`src/rtl/adder_issue_ctrl.sv`:
```
// Operand issue / result collection around a registered adder.
// Ports: i_clk/i_rst, operand in (i_valid/o_ready/i_op*),
//   adder side (o_add_op*, i_add_sum/co), result out
//   (o_res_valid/i_res_ready/o_res_sum/co), o_busy.
module adder_issue_ctrl #(
   parameter int p_width  = 32,
   parameter int p_depth  = 4,
   parameter int p_rdepth = 4
) (
   input  logic               i_clk,
   input  logic               i_rst,
   input  logic               i_valid,
   output logic               o_ready,
   input  logic [p_width-1:0] i_op1,
   input  logic [p_width-1:0] i_op2,
   output logic [p_width-1:0] o_add_op1,
   output logic [p_width-1:0] o_add_op2,
   input  logic [p_width-1:0] i_add_sum,
   input  logic               i_add_co,
   output logic               o_res_valid,
   input  logic               i_res_ready,
   output logic [p_width-1:0] o_res_sum,
   output logic               o_res_co,
   output logic               o_busy
);

   localparam int AW = $clog2(p_depth);
   localparam int RW = $clog2(p_rdepth);
   localparam int CW = $clog2(p_rdepth + 1);

   localparam logic [AW:0]   OP_ONE   = 1;
   localparam logic [RW:0]   RES_ONE  = 1;
   localparam logic [CW-1:0] CRED_ONE = 1;
   localparam logic [CW-1:0] CRED_MAX = CW'(p_rdepth);

   logic [p_width-1:0] op1_mem_q [p_depth];
   logic [p_width-1:0] op2_mem_q [p_depth];
   logic [p_width:0]   res_mem_q [p_rdepth];

   logic [AW:0]   op_wptr_q, op_wptr_d;
   logic [AW:0]   op_rptr_q, op_rptr_d;
   logic [RW:0]   res_wptr_q, res_wptr_d;
   logic [RW:0]   res_rptr_q, res_rptr_d;
   logic [CW-1:0] credits_q, credits_d;
   logic          issue_q;

   logic          op_empty, op_full, res_empty;
   logic          push, issue, res_pop;
   logic [p_width:0] res_head;

   assign op_empty = (op_wptr_q == op_rptr_q);
   assign op_full  = (op_wptr_q[AW] != op_rptr_q[AW]) &&
                     (op_wptr_q[AW-1:0] == op_rptr_q[AW-1:0]);
   assign res_empty = (res_wptr_q == res_rptr_q);

   assign push    = i_valid && !op_full;
   // An issue reserves a result slot; no credit, no issue.
   assign issue   = !op_empty && (credits_q != '0);
   assign res_pop = !res_empty && i_res_ready;

   assign res_head = res_mem_q[res_rptr_q[RW-1:0]];

   assign o_ready     = !op_full;
   assign o_add_op1   = issue ? op1_mem_q[op_rptr_q[AW-1:0]] : '0;
   assign o_add_op2   = issue ? op2_mem_q[op_rptr_q[AW-1:0]] : '0;
   assign o_res_valid = !res_empty;
   assign o_res_sum   = res_empty ? '0 : res_head[p_width-1:0];
   assign o_res_co    = res_empty ? 1'b0 : res_head[p_width];
   assign o_busy      = !op_empty || issue_q || !res_empty;

   always_comb begin
      op_wptr_d  = op_wptr_q;
      op_rptr_d  = op_rptr_q;
      res_wptr_d = res_wptr_q;
      res_rptr_d = res_rptr_q;
      credits_d  = credits_q;
      if (push)    op_wptr_d  = op_wptr_q + OP_ONE;
      if (issue)   op_rptr_d  = op_rptr_q + OP_ONE;
      if (issue_q) res_wptr_d = res_wptr_q + RES_ONE;
      if (res_pop) res_rptr_d = res_rptr_q + RES_ONE;
      if (issue && !res_pop)
         credits_d = credits_q - CRED_ONE;
      else if (!issue && res_pop)
         credits_d = credits_q + CRED_ONE;
   end

   always_ff @(posedge i_clk or posedge i_rst) begin
      if (i_rst) begin
         op_wptr_q  <= '0;
         op_rptr_q  <= '0;
         res_wptr_q <= '0;
         res_rptr_q <= '0;
         credits_q  <= CRED_MAX;
         issue_q    <= 1'b0;
      end else begin
         op_wptr_q  <= op_wptr_d;
         op_rptr_q  <= op_rptr_d;
         res_wptr_q <= res_wptr_d;
         res_rptr_q <= res_rptr_d;
         credits_q  <= credits_d;
         issue_q    <= issue;
      end
   end

   // Storage needs no reset: reads are gated by the empty flags.
   always_ff @(posedge i_clk) begin
      if (push) begin
         op1_mem_q[op_wptr_q[AW-1:0]] <= i_op1;
         op2_mem_q[op_wptr_q[AW-1:0]] <= i_op2;
      end
      // Adder output belongs to last cycle's issue.
      if (issue_q)
         res_mem_q[res_wptr_q[RW-1:0]] <= {i_add_co, i_add_sum};
   end

endmodule

```
`config.mk`:
```
export PLATFORM = ihp-sg13g2
export DESIGN_NAME = adder_issue_ctrl
export DESIGN_NICKNAME = d
export VERILOG_FILES = /design/src/rtl/adder_issue_ctrl.sv
export SDC_FILE = /design/constraint.sdc
export NUM_CORES = 1
export LEC_CHECK = 0
export BUFFER_PORTS_ARGS = -buffer_cell sg13g2_buf_2
export CAP_MARGIN = 10
export CORE_MARGIN = 35
export CORE_UTILIZATION = 40
export DETAILED_ROUTE_END_ITERATION = 8
export PLACE_DENSITY_LB_ADDON = 0.2
export SETUP_SLACK_MARGIN = 0.2
export SLEW_MARGIN = 25
export SYNTH_ARGS = -nofsm -noshare
export SYNTH_HDL_FRONTEND = slang
export SYNTH_SLANG_ARGS = --single-unit
```
`constraint.sdc`:
```
create_clock -name i_clk -period 2 [get_ports i_clk]
set_clock_uncertainty 0.1 [all_clocks]
set_input_delay 0.4 -clock i_clk [delete_from_list [all_inputs] [get_ports i_clk]]
set_output_delay 0.4 -clock i_clk [all_outputs]
set_load 0.1 [all_outputs]
```
==> flow_summary.json, run 1 <==
{
  "hold_path_end": "res_wptr_q[2]",
  "cpMaxStageDelayCell": "dfrbpq_2",
  "cts.sink_count": 404,
  "cp_num_buf_inv": 5,
  "dp_hpwl_um": 48000,
  "hold_start": "res_wptr_q[2]",
  "arrival_ps": 1350,
  "fp.coreArea_mm2": 0.0818,
  "rsz0062_at_grt": "true",
  "fp-row-count": 75,
  "reg2reg_depth": 12,
  "syn_inst": 1133,
  "cts-buffers-inserted": 60,
  "grt_pass1_vias": 12200,
  "ctsLongestPathBuffers": 3,
  "slew-limit-headroom": 0.816,
  "yosysSeqAreaShare": 0.593,
  "first_iter_violations": 346,
  "cts_tree": "done",
  "startpoint": "op_rptr_q[1]",
  "reg2reg_setup_slack_ps": 290,
  "finalSetupTns_ps": 0,
  "crit_chain": "xnor2_1 -> and3_1 -> a21o_1 -> inv_4 -> buf_16 -> buf_4 -> buf_16 -> and2_2 -> buf_16",
  "syn-cell-area_mm2": 0.0334,
  "die_h_um": 359,
  "critPathMostFrequentCell": "buf_16",
  "wire_per_inst_um": 33.5,
  "grt_max_degree": 9,
  "via_per_inst": 5.57,
  "cts-root-buf": "buf_16",
  "drv_slew": 0,
  "nWellTaps": 0,
  "num-nets-final": 1977,
  "path_max_fanout": 7,
  "tightest_slew_ps": 461,
  "antenna_cells": 0,
  "drive_gt1_frac": 0.253,
  "io_buffers": 200,
  "r2r_end": "op2_mem_q[0][20]",
  "min_delay_path_depth": 1,
  "io_pins": 201,
  "slowest_delay_ps": 200,
  "mostFrequentLayoutCells": "dfrbpq_1, mux2_1, tiehi",
  "grtUsageTotal": 0.0631,
  "ys_warn_count": 1,
  "grt_pass1_wl_um": 93000,
  "layout_commonest_cell": "dfrbpq_1",
  "clk_pin_slew_ps": 30,
  "timing.rr.start": "op_rptr_q[0]",
  "drtPass1Iterations": 4,
  "grt_overflow": 0,
  "instances_no_fill": 1880,
  "start_kind": "register",
  "insertion_delay_ps": 280,
  "drv_fanout": 0,
  "synth_ff_type": "dfrbpq_1",
  "finalCriticalPeriod_ps": 1850,
  "cp-end-kind": "output pin",
  "status": "complete, no violations",
  "fin_crit_sh": 0.923,
  "post_synth.cell_area_avg_um2": 29.5,
  "die_w_um": 359,
  "setup.worst_path.class": "reg -> out",
  "hold_violations": 0,
  "synth_cell_types": 29,
  "finalSetupViolCount": 0,
  "hold_path_class": "reg -> reg",
  "dp_cells": 1759,
  "max_freq_ghz": 0.542,
  "htreeDepth": 3,
  "final_antenna_net_count": 0,
  "design.die.area_mm2": 0.129,
  "ys_seq_elements": 404,
  "antenna_found_initial": 0,
  "cap_violations": 0,
  "place.gp.congestion": 0.545,
  "worstPathRequired_ps": 1500,
  "vias": 10500,
  "drc": 0,
  "area_growth_pct": 37.3,
  "critical_path.top_delay_family": "buffers and inverters",
  "initial_utilization": 0.408,
  "drt-total-wl_um": 63000
}
[layout make-up]
| cell class | instances | area, um^2 |
|---|---|---|
| multi-input combinational | 636 | 12400 |
| clock buffer | 65 | 2950 |
| timing repair buffer | 382 | 7810 |
| tie | 388 | 2820 |
| clock inverter | 1 | 10.9 |
| inverter | 4 | 27.2 |
| fill | 3956 | 36000 |
| sequential | 404 | 19800 |
[synth_stat cells (2+ instances only)]
library cell | n | share of area
dfrbpq_1 | 404 | 0.59
mux2_1 | 389 | 0.21
and2_1 | 97 | 0.026
mux4_1 | 97 | 0.11
buf_1 | 31 | 0.0067
buf_2 | 19 | 0.0052
xnor2_1 | 19 | 0.0083
buf_8 | 18 | 0.013
buf_4 | 14 | 0.0061
buf_16 | 6 | 0.0082
nand3_1 | 5 | 0.0014
nand2_1 | 4 | 0.00087
nand4_1 | 4 | 0.0013
nor2_1 | 4 | 0.00087
inv_1 | 3 | 0.00049
nand3b_1 | 3 | 0.0011
a21o_1 | 2 | 0.00076
a21oi_1 | 2 | 0.00054
nor3_1 | 2 | 0.00054
[worst reg2reg max path: stages, from the launching register on]
cell and delay, ps:
dfrbpq_2 190, xnor2_1 110, buf_1 80, buf_1 60
buf_1 60, buf_1 60, nand3b_1 60, buf_4 130
nand2_1 90, or3_2 250, buf_8 130, buf_4 120
mux2_1 150
[cells by family (layout without fill, tap and decap cells)]
family                 Yosys count  after routing  synth area share
AND/OR/NAND/NOR                124            124            0.0342
flip-flops                     404            404             0.593
buffers and inverters           92            452            0.0396
other                            1            388          0.000217
multiplexers                   486            486             0.322
AO/OA/AOI/OAI                    6              6           0.00190
XOR/XNOR                        20             20           0.00870
[worst max-delay path by stage]
stage,end,slack (ps),depth (start not counted)
after floorplan,o_busy,210,6
after global placement,o_add_op1[9],210,5
after detailed placement,op1_mem_q[2][10],170,5
after CTS,o_add_op2[14],100,9
after global routing,o_add_op1[1],40,9
final,o_add_op2[9],150,9
[per-layer routing]
layer   vias to the layer above  track usage  part of all wire  wire [um]
Metal1                     5667            -                 -          -
Metal2                     4764        0.131              0.47      29400
Metal3                       40        0.122              0.53      33400
Metal4                        0            0            0.0034        213
Metal5                        -            0                 0          0
[registers in the layout, summed over array words and instances, names as in the netlist]
name,cells
res_mem_q,132
op1_mem_q,128
op2_mem_q,128
credits_q,3
op_rptr_q,3
op_wptr_q,3
res_rptr_q,3
res_wptr_q,3
issue_q,1
[per-stage QoR]
stage          hold WS [ps]  setup slack, ps  instance area (um^2)  utilization
2_1_floorplan           168              206                 36200            -
3_3_place_gp            180              214                 41300        0.505
3_5_place_dp            185              168                 41300        0.505
4_1_cts                 166             97.8                 45200        0.552
5_1_grt                 173             41.2                 45800        0.560
6_report                190              155                 45800        0.560
[what timing repair did]
item | 4_1_cts | 5_1_grt
resized for setup | 175 | 57
endpoints found under the setup margin | 141 | 263
setup buffers | 25 | 30
hold buffers | 0 | 0
pin swaps | 14 | 15
Power of run 1 is not shown: default switching activity piles up to over one toggle a cycle in this logic, so the estimate is an artifact.
==> run 2: changes to the inputs <==
--- a/config.mk
+++ b/config.mk
@@ -10,7 +10,6 @@
 export CORE_MARGIN = 35
 export CORE_UTILIZATION = 40
 export DETAILED_ROUTE_END_ITERATION = 8
-export PLACE_DENSITY_LB_ADDON = 0.2
 export SETUP_SLACK_MARGIN = 0.2
 export SLEW_MARGIN = 25
 export SYNTH_ARGS = -nofsm -noshare
==> run 2 against run 1 <==
Against the previous run: worst hold slack lost 3.2 ps; flip-flop and latch count is the same; first-iteration DRC count shrank 23%; critical path depth shrank 1; maximum frequency shrank 2.1%; setup slack lost 40 ps; final cell count shrank 1.3%; design area shrank 1.2%; non-clock buffer count shrank 24; wire length grew 2.0%; highest routed layer unchanged.
==> flow_summary.json, run 2 (synthesis gave the netlist of run 1 again) <==
{
  "antenna_found_initial": 0,
  "antenna_cells": 0,
  "setup.worst_path.class": "reg -> out",
  "tightest_slew_ps": 504,
  "grt_pass1_vias": 12200,
  "drt-total-wl_um": 64300,
  "critical_path.top_delay_family": "buffers and inverters",
  "cp_num_buf_inv": 4,
  "cts-root-buf": "buf_16",
  "reg2reg_setup_slack_ps": 270,
  "design.die.area_mm2": 0.129,
  "start_kind": "register",
  "drive_gt1_frac": 0.247,
  "first_iter_violations": 266,
  "fp-row-count": 75,
  "crit_chain": "xnor2_1 -> and3_1 -> a21o_1 -> inv_4 -> buf_16 -> buf_16 -> and2_2 -> buf_16",
  "dp_hpwl_um": 49100,
  "layout_commonest_cell": "dfrbpq_1",
  "fin_hold_ws_ps": 187,
  "num-nets-final": 1953,
  "die_h_um": 359,
  "vias": 10400,
  "startpoint": "op_rptr_q[0]",
  "hold_violations": 0,
  "drv_fanout": 0,
  "holdBufCountCts": 0,
  "grtUsageTotal": 0.0639,
  "via_per_inst": 5.60,
  "hold_start": "res_rptr_q[2]",
  "largest_reg_flops": 132,
  "die_w_um": 359,
  "worstPathRequired_ps": 1500,
  "critPathMostFrequentCell": "buf_16",
  "drc": 0,
  "io_buffers": 200,
  "hold_path_class": "reg -> reg",
  "final_antenna_net_count": 0,
  "fin_crit_sh": 0.943,
  "post-route-util": 0.553,
  "path_max_fanout": 8,
  "max_freq_ghz": 0.530,
  "timing.rr.start": "op_rptr_q[0]",
  "grt_overflow": 0,
  "wire_per_inst_um": 34.6,
  "slew-limit-headroom": 0.799,
  "nWellTaps": 0,
  "initial_utilization": 0.408,
  "cap_violations": 0,
  "cpMaxStageDelayCell": "dfrbpq_2",
  "cp-end-kind": "output pin",
  "slowest_delay_ps": 210,
  "reg2reg_depth": 11,
  "mostFrequentLayoutCells": "dfrbpq_1, mux2_1, tiehi",
  "finalSetupViolCount": 0,
  "place.gp.congestion": 0.544,
  "htreeDepth": 3,
  "drtPass1Iterations": 4,
  "arrival_ps": 1390,
  "cts_tree": "done",
  "cts.sink_count": 404,
  "finalCriticalPeriod_ps": 1890,
  "io_pins": 201,
  "cts-buffers-inserted": 60,
  "clk_pin_slew_ps": 30,
  "area_growth_pct": 35.6,
  "grt_max_degree": 9,
  "fill_cells": 3999,
  "hold_path_end": "res_rptr_q[2]",
  "critical_path_depth": 8,
  "status": "complete, no violations",
  "grt_pass1_wl_um": 94100,
  "fp.coreArea_mm2": 0.0818,
  "min_delay_path_depth": 1,
  "insertion_delay_ps": 290,
  "r2r_end": "op2_mem_q[3][16]",
  "rsz0062_at_grt": "true",
  "ctsLongestPathBuffers": 3,
  "drv_slew": 0
}
==> run 2: changes by cell type in the layout (fill, tap and decap cells not counted) <==
cell / before / now
buf_1: 68 / 60
buf_8: 53 / 45
buf_16: 163 / 157
buf_4: 26 / 21
buf_2: 137 / 140
dfrbpq_1: 392 / 395
dfrbpq_2: 12 / 9
and2_1: 16 / 14
and2_2: 81 / 83
==> run 2: worst max-delay path by stage <==
stage / endpoint / slack, ps
6_report: o_add_op2[9] / 110
3_3_place_gp: o_add_op2[21] / 180
5_1_grt: o_add_op1[6] / -10
3_5_place_dp: o_add_op2[21] / 140
2_1_floorplan: o_busy / 210
4_1_cts: o_add_op1[26] / 50
==> run 2: worst reg2reg max path: cells and delay by family, from the launching register on <==
| family | cells | stage delay (ps) |
|---|---|---|
| xor gates and xnor gates | 1 | 120 |
| buffers and inverters | 7 | 780 |
| DFF | 1 | 220 |
| muxes | 1 | 200 |
| and+or+nand+nor | 2 | 190 |
==> run 2: per-stage QoR <==
step	cells	setup WS [ps]	instance area (um^2)	setup TNS, ps
2_1_floorplan	1520	206	36200	0
3_3_place_gp	1760	180	40700	0
3_5_place_dp	1760	140	40700	0
4_1_cts	1839	50.4	44600	0
5_1_grt	1856	-14.3	45300	-123
6_report	1856	115	45300	0
==> run 2: area by class of cell <==
| type | instances | area [um^2] | share of cell area |
|---|---|---|---|
| Clock inverter | 1 | 10.9 | 0.000241 |
| Inverter | 4 | 27.2 | 0.000601 |
| Clock buffer | 65 | 2950 | 0.0651 |
| Timing Repair Buffer | 358 | 7240 | 0.160 |
| Sequential cell | 404 | 19800 | 0.438 |
| Tie cell | 388 | 2820 | 0.0622 |
| Multi-Input combinational cell | 636 | 12400 | 0.274 |
==> run 2: timing repair <==
item                       CTS  global route
pin swaps                    8             5
setup endpoints to repair   99           327
resized for setup          175            70
setup buffers               13            17
==> run 2: per-layer routing <==
| metal | vias to the layer above | global-route usage | wire [um] |
|---|---|---|---|
| Metal1 | 5625 | - | - |
| Metal2 | 4755 | 0.135 | 30800 |
| Metal3 | 21 | 0.121 | 33400 |
| Metal4 | 0 | 0 | 76 |
| Metal5 | - | 0 | 0 |
Power of run 2 is left out for the same reason.
==> run 3: changes to the inputs <==
--- a/config.mk
+++ b/config.mk
@@ -8,8 +8,9 @@
 export BUFFER_PORTS_ARGS = -buffer_cell sg13g2_buf_2
 export CAP_MARGIN = 10
 export CORE_MARGIN = 35
-export CORE_UTILIZATION = 40
+export CORE_UTILIZATION = 58
 export DETAILED_ROUTE_END_ITERATION = 8
+export PLACE_DENSITY = 0.82
 export SETUP_SLACK_MARGIN = 0.2
 export SLEW_MARGIN = 25
 export SYNTH_ARGS = -nofsm -noshare
==> constraint.sdc (replaced) <==
create_clock -name i_clk -period 2 [get_ports i_clk]
set_clock_uncertainty 0.1 [all_clocks]
set_input_delay 0.4 -clock i_clk [delete_from_list [all_inputs] [get_ports i_clk]]
set_output_delay 0.4 -clock i_clk [all_outputs]
set_load 0.005 [all_outputs]
==> run 3 against run 2 <==
Against the previous run: design area down 7.2%; flip-flop and latch count did not move; register-to-register slack improved by 20 ps; critical endpoint is now o_add_op2[22]; maximum frequency rose by 3.5%; highest routed layer unchanged.
==> flow_summary.json, run 3 (synthesis gave the netlist of run 1 again) <==
{
  "status": "complete, no violations",
  "finalSetupTns_ps": 0,
  "max_freq_ghz": 0.549,
  "via_per_inst": 5.65,
  "rsz0062_at_grt": "true",
  "io_buffers": 200,
  "clk_pin_slew_ps": 30,
  "crit_chain": "xnor2_1 -> and3_1 -> a21o_2 -> inv_8 -> buf_2 -> buf_8 -> and2_1 -> buf_2",
  "layout_commonest_cell": "dfrbpq_1",
  "cts-buffers-inserted": 60,
  "grt_pass1_vias": 11900,
  "leakage_nw": 1270,
  "antenna_found_initial": 0,
  "initial_utilization": 0.594,
  "drtPass1Iterations": 4,
  "io_pins": 201,
  "die_h_um": 310,
  "drc": 0,
  "grt_max_degree": 9,
  "vias": 10500,
  "finalSetupViolCount": 0,
  "first_iter_violations": 426,
  "fin_crit_sh": 0.911,
  "regArea_mm2": 0.0198,
  "cp-end-kind": "output pin",
  "design.die.area_mm2": 0.0960,
  "fill_cells": 2050,
  "power_frac_clock": 0.174,
  "setup.worst_path.class": "reg -> out",
  "vdd_drop_max_mv": 8.55,
  "grtUsageTotal": 0.0784,
  "place.gp.congestion": 0.537,
  "r2r_end": "op1_mem_q[2][19]",
  "wire_per_inst_um": 32.3,
  "area_growth_pct": 25.9,
  "antenna_cells": 0,
  "seq_power_share": 0.472,
  "post-route-util": 0.748,
  "metal2_usage": 0.188,
  "p_per_area_mw_per_mm2": 914,
  "slew-limit-headroom": 0.846,
  "tightest_slew_ps": 387,
  "grt_use_metal4": 0.000130,
  "grt_pass1_wl_um": 89900,
  "nWellTaps": 0,
  "power.share.combinational": 0.355,
  "ctsLongestPathBuffers": 3,
  "min_delay_path_depth": 2,
  "num-nets-final": 1959,
  "insertion_delay_ps": 330,
  "final_antenna_net_count": 0,
  "switchingPower_w": 0.00855,
  "metal3_usage": 0.131,
  "busiest_layer": "Metal2",
  "critPathMostFrequentCell": "buf_2",
  "drive_gt1_frac": 0.202,
  "multi_input_area_mm2": 0.0123,
  "hold_violations": 0,
  "holdBufCountCts": 0,
  "arrival_ps": 1320,
  "finalCriticalPeriod_ps": 1820,
  "path_max_fanout": 8,
  "fp.coreArea_mm2": 0.0561,
  "grt_overflow": 0,
  "slowest_delay_ps": 190,
  "hold_path_class": "in -> reg",
  "largest_reg_flops": 132,
  "startpoint": "op_rptr_q[0]",
  "reg2reg_depth": 10,
  "drt-total-wl_um": 60100,
  "start_kind": "register",
  "worstPathRequired_ps": 1500,
  "fp-row-count": 62,
  "timing.rr.start": "op_rptr_q[1]",
  "htreeDepth": 3,
  "cts.sink_count": 404,
  "cts_tree": "done",
  "drv_slew": 0,
  "die_w_um": 310,
  "reg2reg_setup_slack_ps": 290,
  "dp_hpwl_um": 45700,
  "cap_violations": 0,
  "cts-root-buf": "buf_8",
  "drv_fanout": 0,
  "cp-endpoint": "o_add_op2[22]",
  "p_int_w": 0.0299,
  "sw_frac_of_total": 0.222,
  "mostFrequentLayoutCells": "dfrbpq_1, mux2_1, tiehi",
  "cpMaxStageDelayCell": "dfrbpq_2"
}
==> run 3: through the flow <==
| stage | setup WS, ps | cells | area (um^2) | total power [W] | hold slack [ps] |
|---|---|---|---|---|---|
| after floorplan | 458 | 1520 | 36200 | 0.0265 | 168 |
| after global placement | 251 | 1758 | 37800 | 0.0299 | 178 |
| after detailed placement | 236 | 1758 | 37800 | 0.0303 | 183 |
| after CTS | 146 | 1838 | 41300 | 0.0380 | 143 |
| after global routing | 73.4 | 1862 | 42000 | 0.0401 | 129 |
| final | 178 | 1862 | 42000 | 0.0384 | 177 |
==> run 3: routing by layer <==
metal	wire, um	part of all wire
Metal2	32900	0.55
Metal3	26900	0.45
Metal4	292	0.0049
Metal5	0	0
==> run 3: critical path, delay by kind of cell (launching register included) <==
family,cells,cell delay [ps]
AOI/OAI and AO/OA,1,170
xor gates and xnor gates,1,110
buffers and inverters,4,320
and+or+nand+nor,2,200
DFF,1,190
==> run 3: worst min-delay path by stage <==
stage,start,end,slack (ps)
2_1_floorplan,op_rptr_q[2],op_rptr_q[2],170
3_3_place_gp,res_wptr_q[2],res_wptr_q[2],180
3_5_place_dp,res_rptr_q[2],res_rptr_q[2],180
4_1_cts,i_add_sum[19],res_mem_q[2][19],140
5_1_grt,i_add_sum[19],res_mem_q[2][19],130
6_report,i_add_sum[23],res_mem_q[2][23],180
==> run 3: cell type report <==
cell class                 count  area share
clock inverter                 1    0.000259
tie                          388      0.0670
clock buffer                  65      0.0655
multi-input combinational    636       0.292
timing repair buffer         364       0.103
inverter                       4    0.000821
sequential                   404       0.472
==> run 3: what timing repair did <==
action                     4_1_cts  5_1_grt
gates resized for setup         92       59
setup endpoints to repair       99      249
setup buffers                   14       24
pin swaps                        5       10
==> run 3: power by group through the flow <==
| stage | sequential (W) | combinational (W) | clock (W) |
|---|---|---|---|
| detailed placement | 0.0183 | 0.0120 | 0 |
| finish | 0.0181 | 0.0136 | 0.00667 |
| CTS | 0.0182 | 0.0131 | 0.00671 |
| floorplan | 0.0176 | 0.00896 | 0 |
| global route | 0.0184 | 0.0146 | 0.00699 |
| global placement | 0.0181 | 0.0118 | 0 |
Note: power is estimated with default switching activity, not from simulation.
